`config.mk`:
```
export PLATFORM = asap7
export DESIGN_NAME = axi4_lite_master_arbiter
export DESIGN_NICKNAME = d
export VERILOG_FILES = /design/src/rtl/axi4_lite_master_arbiter.sv
export SDC_FILE = /design/constraint.sdc
export NUM_CORES = 1
export LEC_CHECK = 0
export BUFFER_PORTS_ARGS = -buffer_cell BUFx4_ASAP7_75t_R
export CAP_MARGIN = 20
export CELL_PAD_IN_SITES_DETAIL_PLACEMENT = 2
export CELL_PAD_IN_SITES_GLOBAL_PLACEMENT = 2
export CORE_ASPECT_RATIO = 1.1
export CORE_UTILIZATION = 29
export CORNER = TC
export DETAILED_ROUTE_END_ITERATION = 6
export GPL_ROUTABILITY_DRIVEN = 0
export GPL_TIMING_DRIVEN = 1
export PLACE_DENSITY = 0.88
export SETUP_SLACK_MARGIN = 40.0
export SLEW_MARGIN = 30
export SYNTH_ARGS = -nofsm -noshare
export SYNTH_HDL_FRONTEND = slang
export SYNTH_SLANG_ARGS = --single-unit
```
`constraint.sdc`:
```
# times in ps, capacitances in fF
create_clock -name clk -period 250 [get_ports clk]
set_input_delay 25 -clock clk [delete_from_list [all_inputs] [get_ports clk]]
set_output_delay 25 -clock clk [all_outputs]
set_load 2 [all_outputs]
```
`src/rtl/axi4_lite_master_arbiter.sv`:
```
// ---------------------------------------------------------------------------
// axi4_lite_master_arbiter
//
// Purpose:
//   Arbitrates between NUM_REQ simple requesters and a single peripheral
//   access engine. Only one transaction is in flight at a time. Requesters
//   are granted round-robin, starting from the one after the last grant.
//   Each accepted request becomes one write_start or read_start pulse.
//   When the engine reports not-busy, the result goes back to the granted
//   requester as a one-cycle resp_valid pulse.
//
//   Transaction timeline (minimum latency is 4 cycles accept -> resp_valid):
//     IDLE (accept) -> ISSUE (start pulse) -> SETTLE (busy ignored)
//     -> WAIT (until busy drops) -> RESP (resp_valid) -> IDLE
//
// Optional feature:
//   ARB_TIMEOUT_EN - when defined, a watchdog counts WAIT cycles. After
//   TIMEOUT_CYCLES cycles the transaction finishes with resp_err=1 and
//   resp_rdata=0. When undefined, WAIT is unbounded and resp_err is tied 0.
//
// Ports:
//   clk           in   single clock, rising edge
//   rst           in   asynchronous active-low reset
//   req_valid     in   [NUM_REQ]            request valid per requester
//   req_write     in   [NUM_REQ]            1 = write, 0 = read
//   req_addr      in   [NUM_REQ*ADDR_WIDTH] packed addresses
//   req_wdata     in   [NUM_REQ*DATA_WIDTH] packed write data
//   req_strobe    in   [NUM_REQ*4]          packed byte strobes
//   req_ready     out  [NUM_REQ]            one-hot accept pulse
//   resp_valid    out  [NUM_REQ]            one-hot completion pulse
//   resp_rdata    out  [DATA_WIDTH]         read data, valid with resp_valid
//   resp_err      out                       timeout flag, valid with resp_valid
//   write_start   out                       write launch pulse
//   write_addr    out  [ADDR_WIDTH]         write address
//   write_data    out  [DATA_WIDTH]         write data
//   write_strobe  out  [4]                  write byte strobes
//   write_busy    in                        write in progress
//   read_start    out                       read launch pulse
//   read_addr     out  [ADDR_WIDTH]         read address
//   read_data     in   [DATA_WIDTH]         read result
//   read_busy     in                        read in progress
// ---------------------------------------------------------------------------
module axi4_lite_master_arbiter #(
  parameter int ADDR_WIDTH     = 32,
  parameter int DATA_WIDTH     = 32,
  parameter int NUM_REQ        = 2,
  parameter int TIMEOUT_CYCLES = 256
) (
  input  logic                           clk,
  input  logic                           rst,
  input  logic [NUM_REQ-1:0]             req_valid,
  input  logic [NUM_REQ-1:0]             req_write,
  input  logic [NUM_REQ*ADDR_WIDTH-1:0]  req_addr,
  input  logic [NUM_REQ*DATA_WIDTH-1:0]  req_wdata,
  input  logic [NUM_REQ*4-1:0]           req_strobe,
  output logic [NUM_REQ-1:0]             req_ready,
  output logic [NUM_REQ-1:0]             resp_valid,
  output logic [DATA_WIDTH-1:0]          resp_rdata,
  output logic                           resp_err,
  output logic                           write_start,
  output logic [ADDR_WIDTH-1:0]          write_addr,
  output logic [DATA_WIDTH-1:0]          write_data,
  output logic [3:0]                     write_strobe,
  input  logic                           write_busy,
  output logic                           read_start,
  output logic [ADDR_WIDTH-1:0]          read_addr,
  input  logic [DATA_WIDTH-1:0]          read_data,
  input  logic                           read_busy
);

  localparam int GW = $clog2(NUM_REQ);

  // Parameter sanity check at elaboration time.
  if (NUM_REQ < 2 || NUM_REQ > 4 || TIMEOUT_CYCLES < 1) begin : g_param_check
    $error("axi4_lite_master_arbiter: NUM_REQ must be 2..4 and TIMEOUT_CYCLES >= 1");
  end

  typedef enum logic [2:0] {
    IDLE   = 3'd0,
    ISSUE  = 3'd1,
    SETTLE = 3'd2,
    WAIT   = 3'd3,
    RESP   = 3'd4
  } state_t;

  state_t               state;
  state_t               next_state;

  logic [GW-1:0]        last_grant;
  logic [GW-1:0]        sel_grant;
  logic                 sel_write;

  logic [GW-1:0]        rr_grant;
  logic                 rr_found;
  logic [GW-1:0]        rr_idx;
  logic [NUM_REQ-1:0]   grant_onehot;
  logic [NUM_REQ-1:0]   sel_onehot;

  logic                 accept;
  logic                 sel_busy;
  logic                 timeout_hit;
  logic                 wait_exit;

  // Round-robin search. The search starts one past the last grant, so a
  // requester that was just served has the lowest priority next time.
  always_comb begin
    rr_found = 1'b0;
    rr_grant = '0;
    rr_idx   = '0;
    for (int off = 1; off <= NUM_REQ; off++) begin
      rr_idx = GW'((int'(last_grant) + off) % NUM_REQ);
      if (!rr_found && req_valid[rr_idx]) begin
        rr_found = 1'b1;
        rr_grant = rr_idx;
      end
    end
  end

  assign grant_onehot = {{(NUM_REQ-1){1'b0}}, 1'b1} << rr_grant;
  assign sel_onehot   = {{(NUM_REQ-1){1'b0}}, 1'b1} << sel_grant;

  // The accept is gated with rst so req_ready stays low while reset is held,
  // even though the state register already reads IDLE.
  assign accept    = rst && (state == IDLE) && rr_found;
  assign sel_busy  = sel_write ? write_busy : read_busy;
  assign wait_exit = (state == WAIT) && (!sel_busy || timeout_hit);

  // State register.
  always_ff @(posedge clk or negedge rst) begin
    if (!rst) begin
      state <= IDLE;
    end else begin
      state <= next_state;
    end
  end

  // Next-state logic and the pulse outputs decoded from the current state.
  always_comb begin
    next_state  = state;
    req_ready   = '0;
    write_start = 1'b0;
    read_start  = 1'b0;
    resp_valid  = '0;
    unique case (state)
      IDLE: begin
        if (accept) begin
          req_ready  = grant_onehot;
          next_state = ISSUE;
        end
      end
      ISSUE: begin
        write_start = sel_write;
        read_start  = !sel_write;
        next_state  = SETTLE;
      end
      SETTLE: begin
        next_state = WAIT;
      end
      WAIT: begin
        if (wait_exit) begin
          next_state = RESP;
        end
      end
      RESP: begin
        resp_valid = sel_onehot;
        next_state = IDLE;
      end
      default: begin
        next_state = IDLE;
      end
    endcase
  end

  // Grant bookkeeping and the registered request fields. Only the fields of
  // the accepted direction are updated. The other direction keeps its old
  // contents, so the peripheral sees stable values until the next accept.
  always_ff @(posedge clk or negedge rst) begin
    if (!rst) begin
      last_grant   <= GW'(NUM_REQ - 1);
      sel_grant    <= '0;
      sel_write    <= 1'b0;
      write_addr   <= '0;
      write_data   <= '0;
      write_strobe <= '0;
      read_addr    <= '0;
    end else if (accept) begin
      last_grant <= rr_grant;
      sel_grant  <= rr_grant;
      sel_write  <= req_write[rr_grant];
      if (req_write[rr_grant]) begin
        write_addr   <= req_addr[rr_grant*ADDR_WIDTH +: ADDR_WIDTH];
        write_data   <= req_wdata[rr_grant*DATA_WIDTH +: DATA_WIDTH];
        write_strobe <= req_strobe[rr_grant*4 +: 4];
      end else begin
        read_addr <= req_addr[rr_grant*ADDR_WIDTH +: ADDR_WIDTH];
      end
    end
  end

  // Response data is captured on the WAIT exit. Writes and timed-out
  // transactions return zero. The value is held until the next capture.
  always_ff @(posedge clk or negedge rst) begin
    if (!rst) begin
      resp_rdata <= '0;
    end else if (wait_exit) begin
      resp_rdata <= (sel_write || timeout_hit) ? '0 : read_data;
    end
  end

`ifdef ARB_TIMEOUT_EN
  localparam int CW = $clog2(TIMEOUT_CYCLES + 1);

  logic [CW-1:0] to_count;
  logic          err_q;

  // The counter value equals the number of WAIT cycles already spent. The
  // watchdog fires in the TIMEOUT_CYCLES-th WAIT cycle if busy is still high.
  assign timeout_hit = (state == WAIT) && sel_busy &&
                       (to_count == CW'(TIMEOUT_CYCLES - 1));

  // Watchdog counter, cleared in SETTLE so each WAIT phase starts at zero.
  // The error flag is captured on the WAIT exit and presented in RESP.
  always_ff @(posedge clk or negedge rst) begin
    if (!rst) begin
      to_count <= '0;
      err_q    <= 1'b0;
    end else begin
      if (state == SETTLE) begin
        to_count <= '0;
      end else if ((state == WAIT) && !timeout_hit) begin
        to_count <= to_count + 1'b1;
      end
      if (wait_exit) begin
        err_q <= timeout_hit;
      end
    end
  end

  assign resp_err = (state == RESP) && err_q;
`else
  assign timeout_hit = 1'b0;
  assign resp_err    = 1'b0;
`endif

endmodule

```
Word level (Yosys, flattened, before mapping)

Index checks and enable logic that the tools add are counted.

Bits in registers: 138
Bits of input ports: 176
Output and inout port bits: 139
Logic and storage cells: 57

$add $sub $neg: 2
$lt $le $gt $ge: 3
Equal/unequal tests: 6
Shift-type cells: 5
Mux-type cells: 20
Bitwise gates (word level): 1
Reductions and logical operators: 11

Operators with widths:

| cell                                                                   | count |
|---|---|
| 64-bit by 7-bit variable part select with 32-bit output                | 2 |
| 32-bit two-way mux                                                     | 1 |
| 1-bit two-way mux                                                      | 13 |
| 3-bit case mux with 4 select lines                                     | 1 |
| 8-bit by 4-bit variable part select with 4-bit output                  | 1 |
| 3-bit by 2-bit equality test with 1-bit output (second input constant) | 2 |
| 1-bit by 2-bit < comparator with 1-bit output (second input constant)  | 3 |
| 2-bit two-way mux                                                      | 3 |
| 3-bit two-way mux                                                      | 2 |
| 2-bit AND reduction                                                    | 3 |
| 1-bit logical AND                                                      | 4 |
| 2-bit != test (second input constant)                                  | 2 |
| 1-bit by 1-bit left shift with 2-bit output (first input constant)     | 2 |
| 3-bit by 1-bit equality test with 1-bit output (second input constant) | 1 |
| 3-bit equality test (second input constant)                            | 1 |
| 1-bit zero test                                                        | 3 |
| 3-bit zero test                                                        | 1 |
| 1-bit adder (second input constant)                                    | 2 |
| 1-bit NOT                                                              | 1 |

Depth between registers and ports, before layout

Gate-level depths: netlist of the first run.

Word-level depth: 11
Mapped depth: 7
Depth with buffers taken out: 5

Least setup slack after synthesis of the first run

Ideal clock, no wire load.

Path type: reg-to-reg
Start point: register sel_write
End point: register resp_rdata[0]
Library setup time: 18.8 ps
Arrival time: 259.0 ps
Data required time: 231.2 ps
Path slack: -27.8 ps
Stages on the path, launching flop included: 7
Buffers on the path: 1
Clock period less this slack: 277.8 ps
Cells stage by stage: DFFASRHQNx1 > AND2x2 > AO21x1 > OR4x2 > INVx3 > BUFx4f > OA21x2

Word-level cells in the longest chain between the ends: 3
Elaborated cells between the ends (all ways): 4
Classes of those cells: mux: 2; reduce/logical: 2

RTL lines:

| element                | line | text |
|---|---|---|
| from (decl)            | 91   | `logic sel_write;` |
| from (signal assigned) | 189  | `sel_write <= req_write[rr_grant];` |
| 1-bit two-way mux      | 125  | `assign sel_busy = sel_write ? write_busy : read_busy;` |
| 1-bit zero test        | 126  | `assign wait_exit = (state == WAIT) && (!sel_busy \|\| timeout_hit);` |
| 1-bit logical AND      | 126  |  |
| to (signal assigned)   | 206  | `resp_rdata <= (sel_write \|\| timeout_hit) ? '0 : read_data;` |
| to (decl)              | 58   | `output logic [DATA_WIDTH-1:0] resp_rdata,` |

Several ways; a longest one is shown, not always the timed one.
A chain may end at the register's enable or synchronous reset.

Final worst setup path of the first run

Start point: register state[1]
End point: register write_addr[19]

Word-level cells in the longest chain between the ends: 4

RTL lines:

| element                        | line | text |
|---|---|---|
| from (decl)                    | 86   | `state_t state;` |
| from (signal assigned)         | 133  | `state <= next_state;` |
| 3-bit zero test                | 124  | `assign accept = rst && (state == IDLE) && rr_found;` |
| 1-bit logical AND (2 in a row) | 124  |  |
| 2-bit AND reduction (no line)  | -    |  |
| to (signal assigned)           | 191  | `write_addr <= req_addr[rr_grant*ADDR_WIDTH +: ADDR_WIDTH];` |
| to (decl)                      | 61   | `output logic [ADDR_WIDTH-1:0] write_addr,` |

Every way passes these cells.

==> results.ini, run 1 <==
[floorplanning]
io_pins = 315
die_x_um = 19.3
row_count = 70
die_area_um2 = 405
start_util_pct = 29.3
die_y_um = 21.0
core-area_um2 = 326

[grt]
grt_pass1_vias = 10500
overflow = 0
grt_use_total_pct = 15.0
grt_pass1_wl_um = 7090
grt_start_max_net_pins = 64

[worst_setup_path]
crit_required_ps = 313
r2r_setup_slack_ps = -45
r2r_cells = 8
crit_type = reg -> reg
crit_path_end_kind = flip-flop
r2r_start = state[1]
crit_start = state[1]
regToRegEndpoint = write_addr[19]
startpoint_type = flip-flop
cp-endpoint = write_addr[19]
cp_max_fo = 11
arrival_ps = 358

[synthesis]
ys_ff_latch = 138
ys_warn_count = 1
synth.yosys.seq_area_share_pct = 54.9
synth.area.top_cells = DFFASRHQNx1, OA222x2, INVx1, OA21x2, AO21x1
netlist_instances = 573
syn_avg_cell_area_um2 = 0.166
netlist_area_um2 = 95.3
ys_types = 25
synth_top_area_share_pct = 54.9
synth_area_leader_cell = DFFASRHQNx1

[clock_network]
htreeDepth = 4
cts_sinks = 138
cts_tree = done
clock_path_buffers = 2
path_clk_slew_ps = 15
cts_made_buffers = 17
clk_latency_ps = 84
clock-root-buffer = BUFx4

[routing]
wl_m4_um = 711
wl_per_cell_um = 3.64
drc = 0
firstDrtPassIters = 4
wl_m2_um = 1850
wl_um = 6170
ant_nets = 0
m3_length_um = 3280
via_count = 12000
via_per_inst = 7.09
drt_iter0_markers = 295

[timing]
slew_viol_final = 0
setup_tns_ps = -4375
tightest_slew_ps = 171
finalCritPeriodShare_pct = 118
final-setup-viol-count = 138
whs_ps = 0.0826
rsz0062_at_grt = true
hold_viol = 0
max_slew_margin_pct = 46.7
setup_ws_ps = -44.7
clock.fmax_ghz = 3.39
final.min_clock_period_ps = 295
skew_ps = 4.69

[placed_design]
dp_hpwl_um = 2550
io_buffers = 313
placed_cell_area_um2 = 138

[layout]
fin_area_um2 = 192
drive_gt1_share_pct = 74.8
area_growth_pct = 101
n_antenna_cell = 0
final_net_count = 1723
fill_cells = 2292

[job]
drv_cap = 0

[power_and_ir_drop]
swShare_pct = 34.4
leakagePower_nw = 176
p_int_mw = 3.39
clockPowerShare_pct = 12.6
irDropWorstVdd_uv = 7730
power_switching_mw = 1.78
comb_power_share_pct = 60.8
p_seq_share_pct = 26.5
p_per_area_nw_per_um2 = 26900

[status]
status = complete, but fails checks
failed_checks = setup timing

[min_path]
hold_path_class = in -> async

==> synthesized netlist by cell type <==
cell type,count
INVx1,140
DFFASRHQNx1,138
OA222x2,100
OA21x2,52
AO21x1,35
BUFx2,27
NAND2x1,18
OA22x2,17
BUFx3,9
BUFx6f,9
AND2x2,5
OR3x1,4
AND4x1,3
OAI21x1,3
BUFx4f,2
NAND2x2,2
AND2x4,1
AND3x1,1
AND3x4,1
INVx3,1
NOR2x1,1
OR3x2,1
OR4x2,1
TIEHIx1,1
TIELOx1,1
==> cells by family after synthesis <==
kind of cell / count (synthesis) / synth area share [%]
AOI/OAI and AO/OA: 207 / 30.1
buffers and inverters: 188 / 11.0
DFF: 138 / 54.9
other: 2 / 0.0918
and+or+nand+nor: 38 / 3.89
==> per-layer routing <==
metal	up-vias	part of all wire (%)	GRT usage (%)
M2	6737	30	27.3
M7	-	0.016	0
M3	1131	53	34.8
M5	4	5.4	4.76
M6	2	0	0
M4	246	12	5.63
M1	3882	-	-
==> sequential cells by signal (all words and copies together) (netlist names) <==
| register | cells |
|---|---|
| last_grant | 1 |
| read_addr | 32 |
| resp_rdata | 32 |
| sel_grant | 1 |
| sel_write | 1 |
| state | 3 |
| write_addr | 32 |
| write_data | 32 |
| write_strobe | 4 |
==> cell usage in the layout (no fill, tap or decap), types with 17 or more instances in the layout <==
| cell type | count |
|---|---|
| BUFx10 | 19 |
| INVx2 | 87 |
| OA22x2 | 17 |
| AO21x1 | 35 |
| BUFx6f | 126 |
| OA222x2 | 100 |
| BUFx4f | 52 |
| TIEHIx1 | 138 |
| BUFx3 | 156 |
| BUFx4 | 177 |
| OA21x2 | 52 |
| DFFASRHQNx1 | 138 |
| BUFx2 | 344 |
| INVx1 | 53 |
==> how the worst min path moves through the flow <==
stage | slack (ps) | start | cells after the start | endpoint
after CTS | -26 | req_wdata[37] | 2 | write_data[5]
after global routing | -3 | rst | 4 | write_addr[19]
final | 0.08 | rst | 4 | write_addr[19]
after detailed placement | 64 | req_addr[29] | 2 | read_addr[29]
after floorplan | -2 | rst | 0 | last_grant
after global placement | 62 | sel_grant | 1 | sel_grant
==> power groups by stage <==
stage,clock network [mW],logic (mW),registers [mW]
after global routing,0.671,3.22,1.38
after CTS,0.645,2.52,1.29
final,0.653,3.14,1.37
after detailed placement,0,2.04,1.30
after global placement,0,2.00,1.29
after floorplan,0,1.22,1.28
==> layout make-up <==
type,count,area (µm²),share of cell area [%]
timing repair buffer,865,84.3,44.0
sequential,138,52.3,27.3
multi-input combinational,245,32.7,17.0
inverter,141,7.48,3.90
tie,139,6.08,3.17
clock buffer,25,4.75,2.48
tap,140,4.08,2.13
clock inverter,1,0.0729,0.0380
==> metrics by stage <==
step	instances	util, %	power [mW]	setup WS [ps]
after floorplan	710	-	2.50	-23.1
after detailed placement	1155	42.3	3.33	-5.83
final	1694	58.9	5.17	-44.7
after CTS	1531	53.4	4.45	-40.7
after global placement	1155	42.3	3.29	-1.90
after global routing	1694	58.9	5.27	-53.0
==> what timing repair did <==
item / in CTS / in global routing
setup endpoints to repair: 265 / 272
hold buffers: 257 / 86
setup buffers: 78 / 74
cloned: 15 / 1
gates resized for setup: 196 / 188
pin swaps: 11 / 5
endpoints found under the hold margin: 208 / 74
==> critical path: stages, from the launching register on <==
cell	delay [ps]
DFFASRHQNx1	65
AND3x4	33
AND2x4	21
BUFx4f	22
OA21x2	32
BUFx6f	22
BUFx6f	17
BUFx12f	18
OA222x2	37
Note: power is estimated with default switching activity, not from simulation.
==> run 2, diff against run 1 <==
Settings changed: CORE_UTILIZATION 29 to 30, PLACE_DENSITY 0.88 to 0.87.
Clock period 250 ps to 310 ps, I/O delays scaled along.
==> results.ini, run 2 (same netlist as run 1, synthesis figures left out) <==
[grt]
grt_start_max_net_pins = 71  ; +11%
overflow = 0  ; unchanged
grt_pass1_wl_um = 6100  ; -14%
grt_use_total_pct = 12.8  ; -2.2 points
grt_pass1_vias = 9638  ; -8.5%

[layout]
area_growth_pct = 77.3
fill_cells = 2125  ; -7.3%
n_antenna_cell = 0  ; unchanged
final_net_count = 1534  ; -11%
final_cell_mix = BUFx2, BUFx4, DFFASRHQNx1, TIEHIx1, INVx1
drive_gt1_share_pct = 65.3  ; -9.6 points
fin_util_pct = 54.3  ; -4.6 points
layout_commonest_cell = BUFx2
instances_no_fill = 1507  ; -11%

[power_and_ir_drop]
leakagePower_nw = 139  ; -21%
p_per_area_nw_per_um2 = 20200  ; -25%
irDropWorstVdd_uv = 4690  ; -39%

[floorplanning]
die_area_um2 = 393  ; -3.0%
die_x_um = 19.0  ; -1.5%
start_util_pct = 30.6  ; +1.3 points
core-area_um2 = 311  ; -4.4%
row_count = 68  ; -2.9%
die_y_um = 20.7  ; -1.5%
io_pins = 315  ; unchanged

[routing]
via_count = 10400  ; -13%
wl_per_cell_um = 3.06  ; -16%
ant_nets = 0  ; unchanged
wl_m2_um = 1470  ; -20%
via_per_inst = 6.91  ; -2.5%
wl_um = 4610  ; -25%
drt_iter0_markers = 255  ; -14%
m3_length_um = 2460  ; -25%
drc = 0  ; unchanged
wl_m4_um = 470  ; -34%
firstDrtPassIters = 4  ; unchanged

[status]
status = completed

[clock_network]
path_clk_slew_ps = 16  ; about the same
clock-root-buffer = BUFx4
cts_sinks = 138  ; unchanged
cts_made_buffers = 17  ; unchanged
clk_latency_ps = 85  ; about the same
clock_path_buffers = 2  ; unchanged
htreeDepth = 4  ; unchanged
cts_tree = done

[timing]
final-setup-viol-count = 0  ; -100%
clock.fmax_ghz = 3.50  ; +3.2%
max_slew_margin_pct = 58.2  ; +12 points
slew_viol_final = 0  ; unchanged
final.min_clock_period_ps = 285  ; -9.20 ps
setup_tns_ps = 0  ; +4375 ps
rsz0062_at_grt = true
hold_viol = 0  ; unchanged
skew_ps = 5.56  ; +0.873 ps
tightest_slew_ps = 134  ; -36.8 ps
finalCritPeriodShare_pct = 92.1  ; -26 points

[job]
drv_cap = 0  ; unchanged

[placed_design]
dp_hpwl_um = 2400  ; -5.7%
io_buffers = 313  ; unchanged
place_inst = 1134  ; -1.8%

[worst_setup_path]
startpoint_type = flip-flop
cp_max_fo = 20  ; +9
arrival_ps = 349  ; -10 ps
crit_path_end_kind = flip-flop
crit_type = reg -> reg
crit_required_ps = 373  ; +60 ps
r2r_cells = 6  ; -2

[min_path]
hold_path_class = in -> reg
min_path_cells = 4

-- run 2: cell count changes in the layout (fill, tap and decap cells not counted), sizes merged --
cell and delta:
BUF -195, INV +11, CKINVDC +1
-- run 2: through the flow --
stage	hold WS (ps)	worst slack (ps)	power [mW]	cell area, µm²
final	5.03	24.5	3.41	169
after CTS	-21.0	27.8	3.26	160
after floorplan	4.33	36.7	2.01	101
after detailed placement	62.4	25.9	2.64	135
after global routing	0.683	17.6	3.50	169
after global placement	61.2	28.5	2.62	135
-- run 2: timing repair --
action	4_1_cts	5_1_grt
setup endpoints to repair	96	137
hold buffers	237	72
hold endpoints to repair	201	71
pin swaps	10	5
resized for setup	32	36
gates cloned	2	9
setup buffers	13	6
-- run 2: power by group --
part           internal, mW  switching, mW
sequential            0.931          0.117
combinational          1.03          0.812
clock                 0.282          0.241
total                  2.24           1.17
-- run 2: critical path, stage by stage, from the launching register on --
cell,delay [ps]
DFFASRHQNx1,62
BUFx3,24
OA21x2,28
AND2x2,25
OA21x2,42
BUFx6f,34
OA222x2,43
-- run 2: final timing paths --
kind / start / end / slack (ps)
hold / removal: read_data[13] / resp_rdata[13] / 5
max in group asynchronous: rst / resp_rdata[6] / 190
setup reg to reg: last_grant / write_data[18] / 25
hold reg to reg: sel_grant / sel_grant / 61
setup / recovery: last_grant / write_data[18] / 25
min in group asynchronous: rst / resp_rdata[26] / 11
-- run 2: cell type report --
cell class	count	area, µm²	area share (%)
multi-input combinational	245	32.7	19.3
tap	136	3.97	2.35
tie	139	6.08	3.60
inverter	141	6.31	3.74
timing repair inverter	2	0.262	0.155
timing repair buffer	674	62.1	36.8
sequential	138	52.3	31.0
clock inverter	11	1.25	0.742
clock buffer	21	3.99	2.36
-- run 2: per-layer routing --
metal	global-route usage [%]	vias up	share of wire (%)
M7	0	-	0
M6	0	0	0
M5	3.92	0	4.4
M4	5.69	195	10
M3	28.5	859	53
M2	23.9	5842	32
M1	-	3510	-
==> run 3, diff against run 2 <==
--- a/config.mk
+++ b/config.mk
@@ -7,5 +7,5 @@
 export LEC_CHECK = 0
 export BUFFER_PORTS_ARGS = -buffer_cell BUFx4_ASAP7_75t_R
-export CAP_MARGIN = 20
+export CAP_MARGIN = 25
 export CELL_PAD_IN_SITES_DETAIL_PLACEMENT = 2
 export CELL_PAD_IN_SITES_GLOBAL_PLACEMENT = 2
==> constraint.sdc (replaced) <==
# times in ps, capacitances in fF
create_clock -name clk -period 310 [get_ports clk]
set_input_delay 62 -clock clk [delete_from_list [all_inputs] [get_ports clk]]
set_output_delay 62 -clock clk [all_outputs]
set_load 2 [all_outputs]
==> results.ini, run 3 (same netlist as run 1, synthesis figures left out) <==
[timing]
max_slew_margin_pct = 58.0  ; -0.22 points
hold_viol = 0  ; unchanged
rsz0062_at_grt = true
final-setup-viol-count = 1  ; +1
slew_viol_final = 0  ; unchanged
tightest_slew_ps = 134  ; +0.695 ps
skew_ps = 5.55  ; -0.0131 ps
clock.fmax_ghz = 3.22  ; -8.1%
final.min_clock_period_ps = 311  ; +25.1 ps
finalCritPeriodShare_pct = 100  ; +8.1 points
setup_ws_ps = -0.608  ; -25.1 ps

[power_and_ir_drop]
comb_power_share_pct = 53.1  ; -0.9 points
p_seq_share_pct = 31.4  ; +0.7 points
power_switching_mw = 1.08  ; -7.8%
swShare_pct = 32.8  ; -1.5 points
irDropWorstVdd_uv = 4620  ; -1.4%
p_per_area_nw_per_um2 = 21800  ; +7.9%
clockPowerShare_pct = 15.5  ; +0.2 points
p_int_mw = 2.21  ; -1.5%
p_total_mw = 3.29  ; -3.6%
leakagePower_nw = 130  ; -6.6%

[routing]
wl_per_cell_um = 2.90  ; -5.2%
firstDrtPassIters = 4  ; unchanged
wl_um = 3560  ; -23%
m3_length_um = 1670  ; -32%
wl_m4_um = 454  ; -3.4%
wl_m2_um = 1220  ; -17%
drt_iter0_markers = 185  ; -27%
via_per_inst = 7.09  ; +2.7%
ant_nets = 0  ; unchanged
via_count = 8698  ; -16%
drc = 0  ; unchanged

[clock_network]
cts_sinks = 138  ; unchanged
cts_made_buffers = 17  ; unchanged
clk_latency_ps = 84  ; about the same
cts_tree = done
clock_path_buffers = 2  ; unchanged
clock-root-buffer = BUFx4
path_clk_slew_ps = 16  ; about the same
htreeDepth = 4  ; unchanged

[layout]
final_net_count = 1254  ; -18%
final_cell_mix = BUFx4, DFFASRHQNx1, TIEHIx1
drive_gt1_share_pct = 56.4  ; -8.9 points
layout_commonest_cell = BUFx4
n_antenna_cell = 0  ; unchanged
instances_no_fill = 1227  ; -19%
area_growth_pct = 58.4

[min_path]
hold_path_class = in -> async

[status]
failed_checks = setup timing
status = complete, but fails checks

[worst_setup_path]
cp_top_family = flip-flops
crit_chain = BUFx3 > NAND2x2 > OR3x1 > INVx1 > BUFx6f
startpoint_type = flip-flop
cp_slowest_stage_delay_ps = 62  ; about the same
arrival_ps = 249  ; -100 ps
crit_path_end_kind = primary output
crit_type = reg -> out
path_buf_inv = 3  ; +1
cp_max_fo = 5  ; -75%
critPathSlowestCell = DFFASRHQNx1
crit_required_ps = 248  ; -125 ps

[floorplanning]
die_x_um = 19.0  ; unchanged
io_pins = 315  ; unchanged
die_area_um2 = 393  ; unchanged
core-area_um2 = 311  ; unchanged
start_util_pct = 30.6  ; unchanged
die_y_um = 20.7  ; unchanged
row_count = 68  ; unchanged

[grt]
overflow = 0  ; unchanged
grt_pass1_wl_um = 4890  ; -20%
grt_pass1_vias = 8187  ; -15%
grt_use_total_pct = 10.1  ; -2.7 points
grt_start_max_net_pins = 136  ; +92%

[job]
drv_cap = 0  ; unchanged

[placed_design]
place_inst = 1138  ; +0.35%
post-place-ws_ps = 21.3  ; -4.54 ps
io_buffers = 313  ; unchanged
dp_hpwl_um = 2370  ; -1.5%

run 3: cell count changes in the layout (fill, tap and decap cells not counted):
cell,previous run,this run
BUFx2,311,3
BUFx6f,21,37
BUFx12f,7,11
BUFx3,22,26
INVx4,3,7
BUFx10,19,21
BUFx16f,2,0
BUFx24,0,2
BUFx4f,1,3
BUFx8,2,0
INVx6,4,2
run 3: worst register-to-register path, stage delays in order, from the launching register on:
cell	delay [ps]
DFFASRHQNx1	64
AND3x4	36
AND2x4	23
BUFx6f	20
BUFx12f	18
BUFx6f	17
NAND2x2	18
BUFx6f	25
BUFx6f	20
BUFx12f	16
OA222x2	34
run 3: power by group through the flow:
stage	clock, mW	sequential, mW	combinational, mW
final	0.509	1.03	1.75
after global routing	0.532	1.05	1.82
after CTS	0.515	1.03	1.69
after detailed placement	0	1.04	1.60
after global placement	0	1.04	1.58
after floorplan	0	1.03	0.971
run 3: through the flow:
stage                     hold slack [ps]  utilization [%]  setup TNS [ps]  area, µm²
after floorplan                      35.3                -               0        101
after CTS                            7.99             46.3           -7.49        144
after global routing                 4.53             48.5           -77.9        151
after detailed placement             60.6             43.6               0        136
after global placement               60.3             43.6               0        136
final                                9.04             48.5          -0.608        151
run 3: final cells by class:
class                      count  area [µm²]
clock buffer                  20        3.85
clock inverter                12        1.28
fill                        1905         160
inverter                     141        6.31
multi-input combinational    245        32.7
sequential                   138        52.3
tap                          136        3.97
tie                          139        6.08
timing repair buffer         393        44.1
timing repair inverter         3       0.350
run 3: routing by layer:
| layer | vias to the layer above | part of all wire, % | GRT usage (%) |
|---|---|---|---|
| M7 | - | 0 | 0 |
| M6 | 0 | 0 | 0 |
| M5 | 2 | 5.9 | 4.04 |
| M4 | 194 | 13 | 5.93 |
| M3 | 718 | 47 | 19.0 |
| M2 | 4834 | 34 | 20.9 |
| M1 | 2950 | - | - |
run 3: final timing paths:
| check | from | to | slack (ps) | cells past startpoint |
|---|---|---|---|---|
| worst max-delay path | state[0] | resp_valid[1] | -0.6 | 5 |
| worst min-delay path | rst | resp_rdata[25] | 9 | 3 |
| worst max register to register | state[1] | write_data[14] | 1 | 10 |
| worst min register to register | sel_grant | sel_grant | 61 | 1 |
| max in group asynchronous | rst | last_grant | 107 | 6 |
| min in group clk | req_strobe[0] | write_strobe[0] | 11 | 2 |
run 3: repair_timing:
action | in CTS | in global routing
endpoints found under the hold margin | 3 | 0
pin swaps | 44 | 47
gates cloned | 6 | 19
hold buffers | 1 | 0
resized for setup | 55 | 59
setup buffers | 12 | 17
setup endpoints to repair | 41 | 138
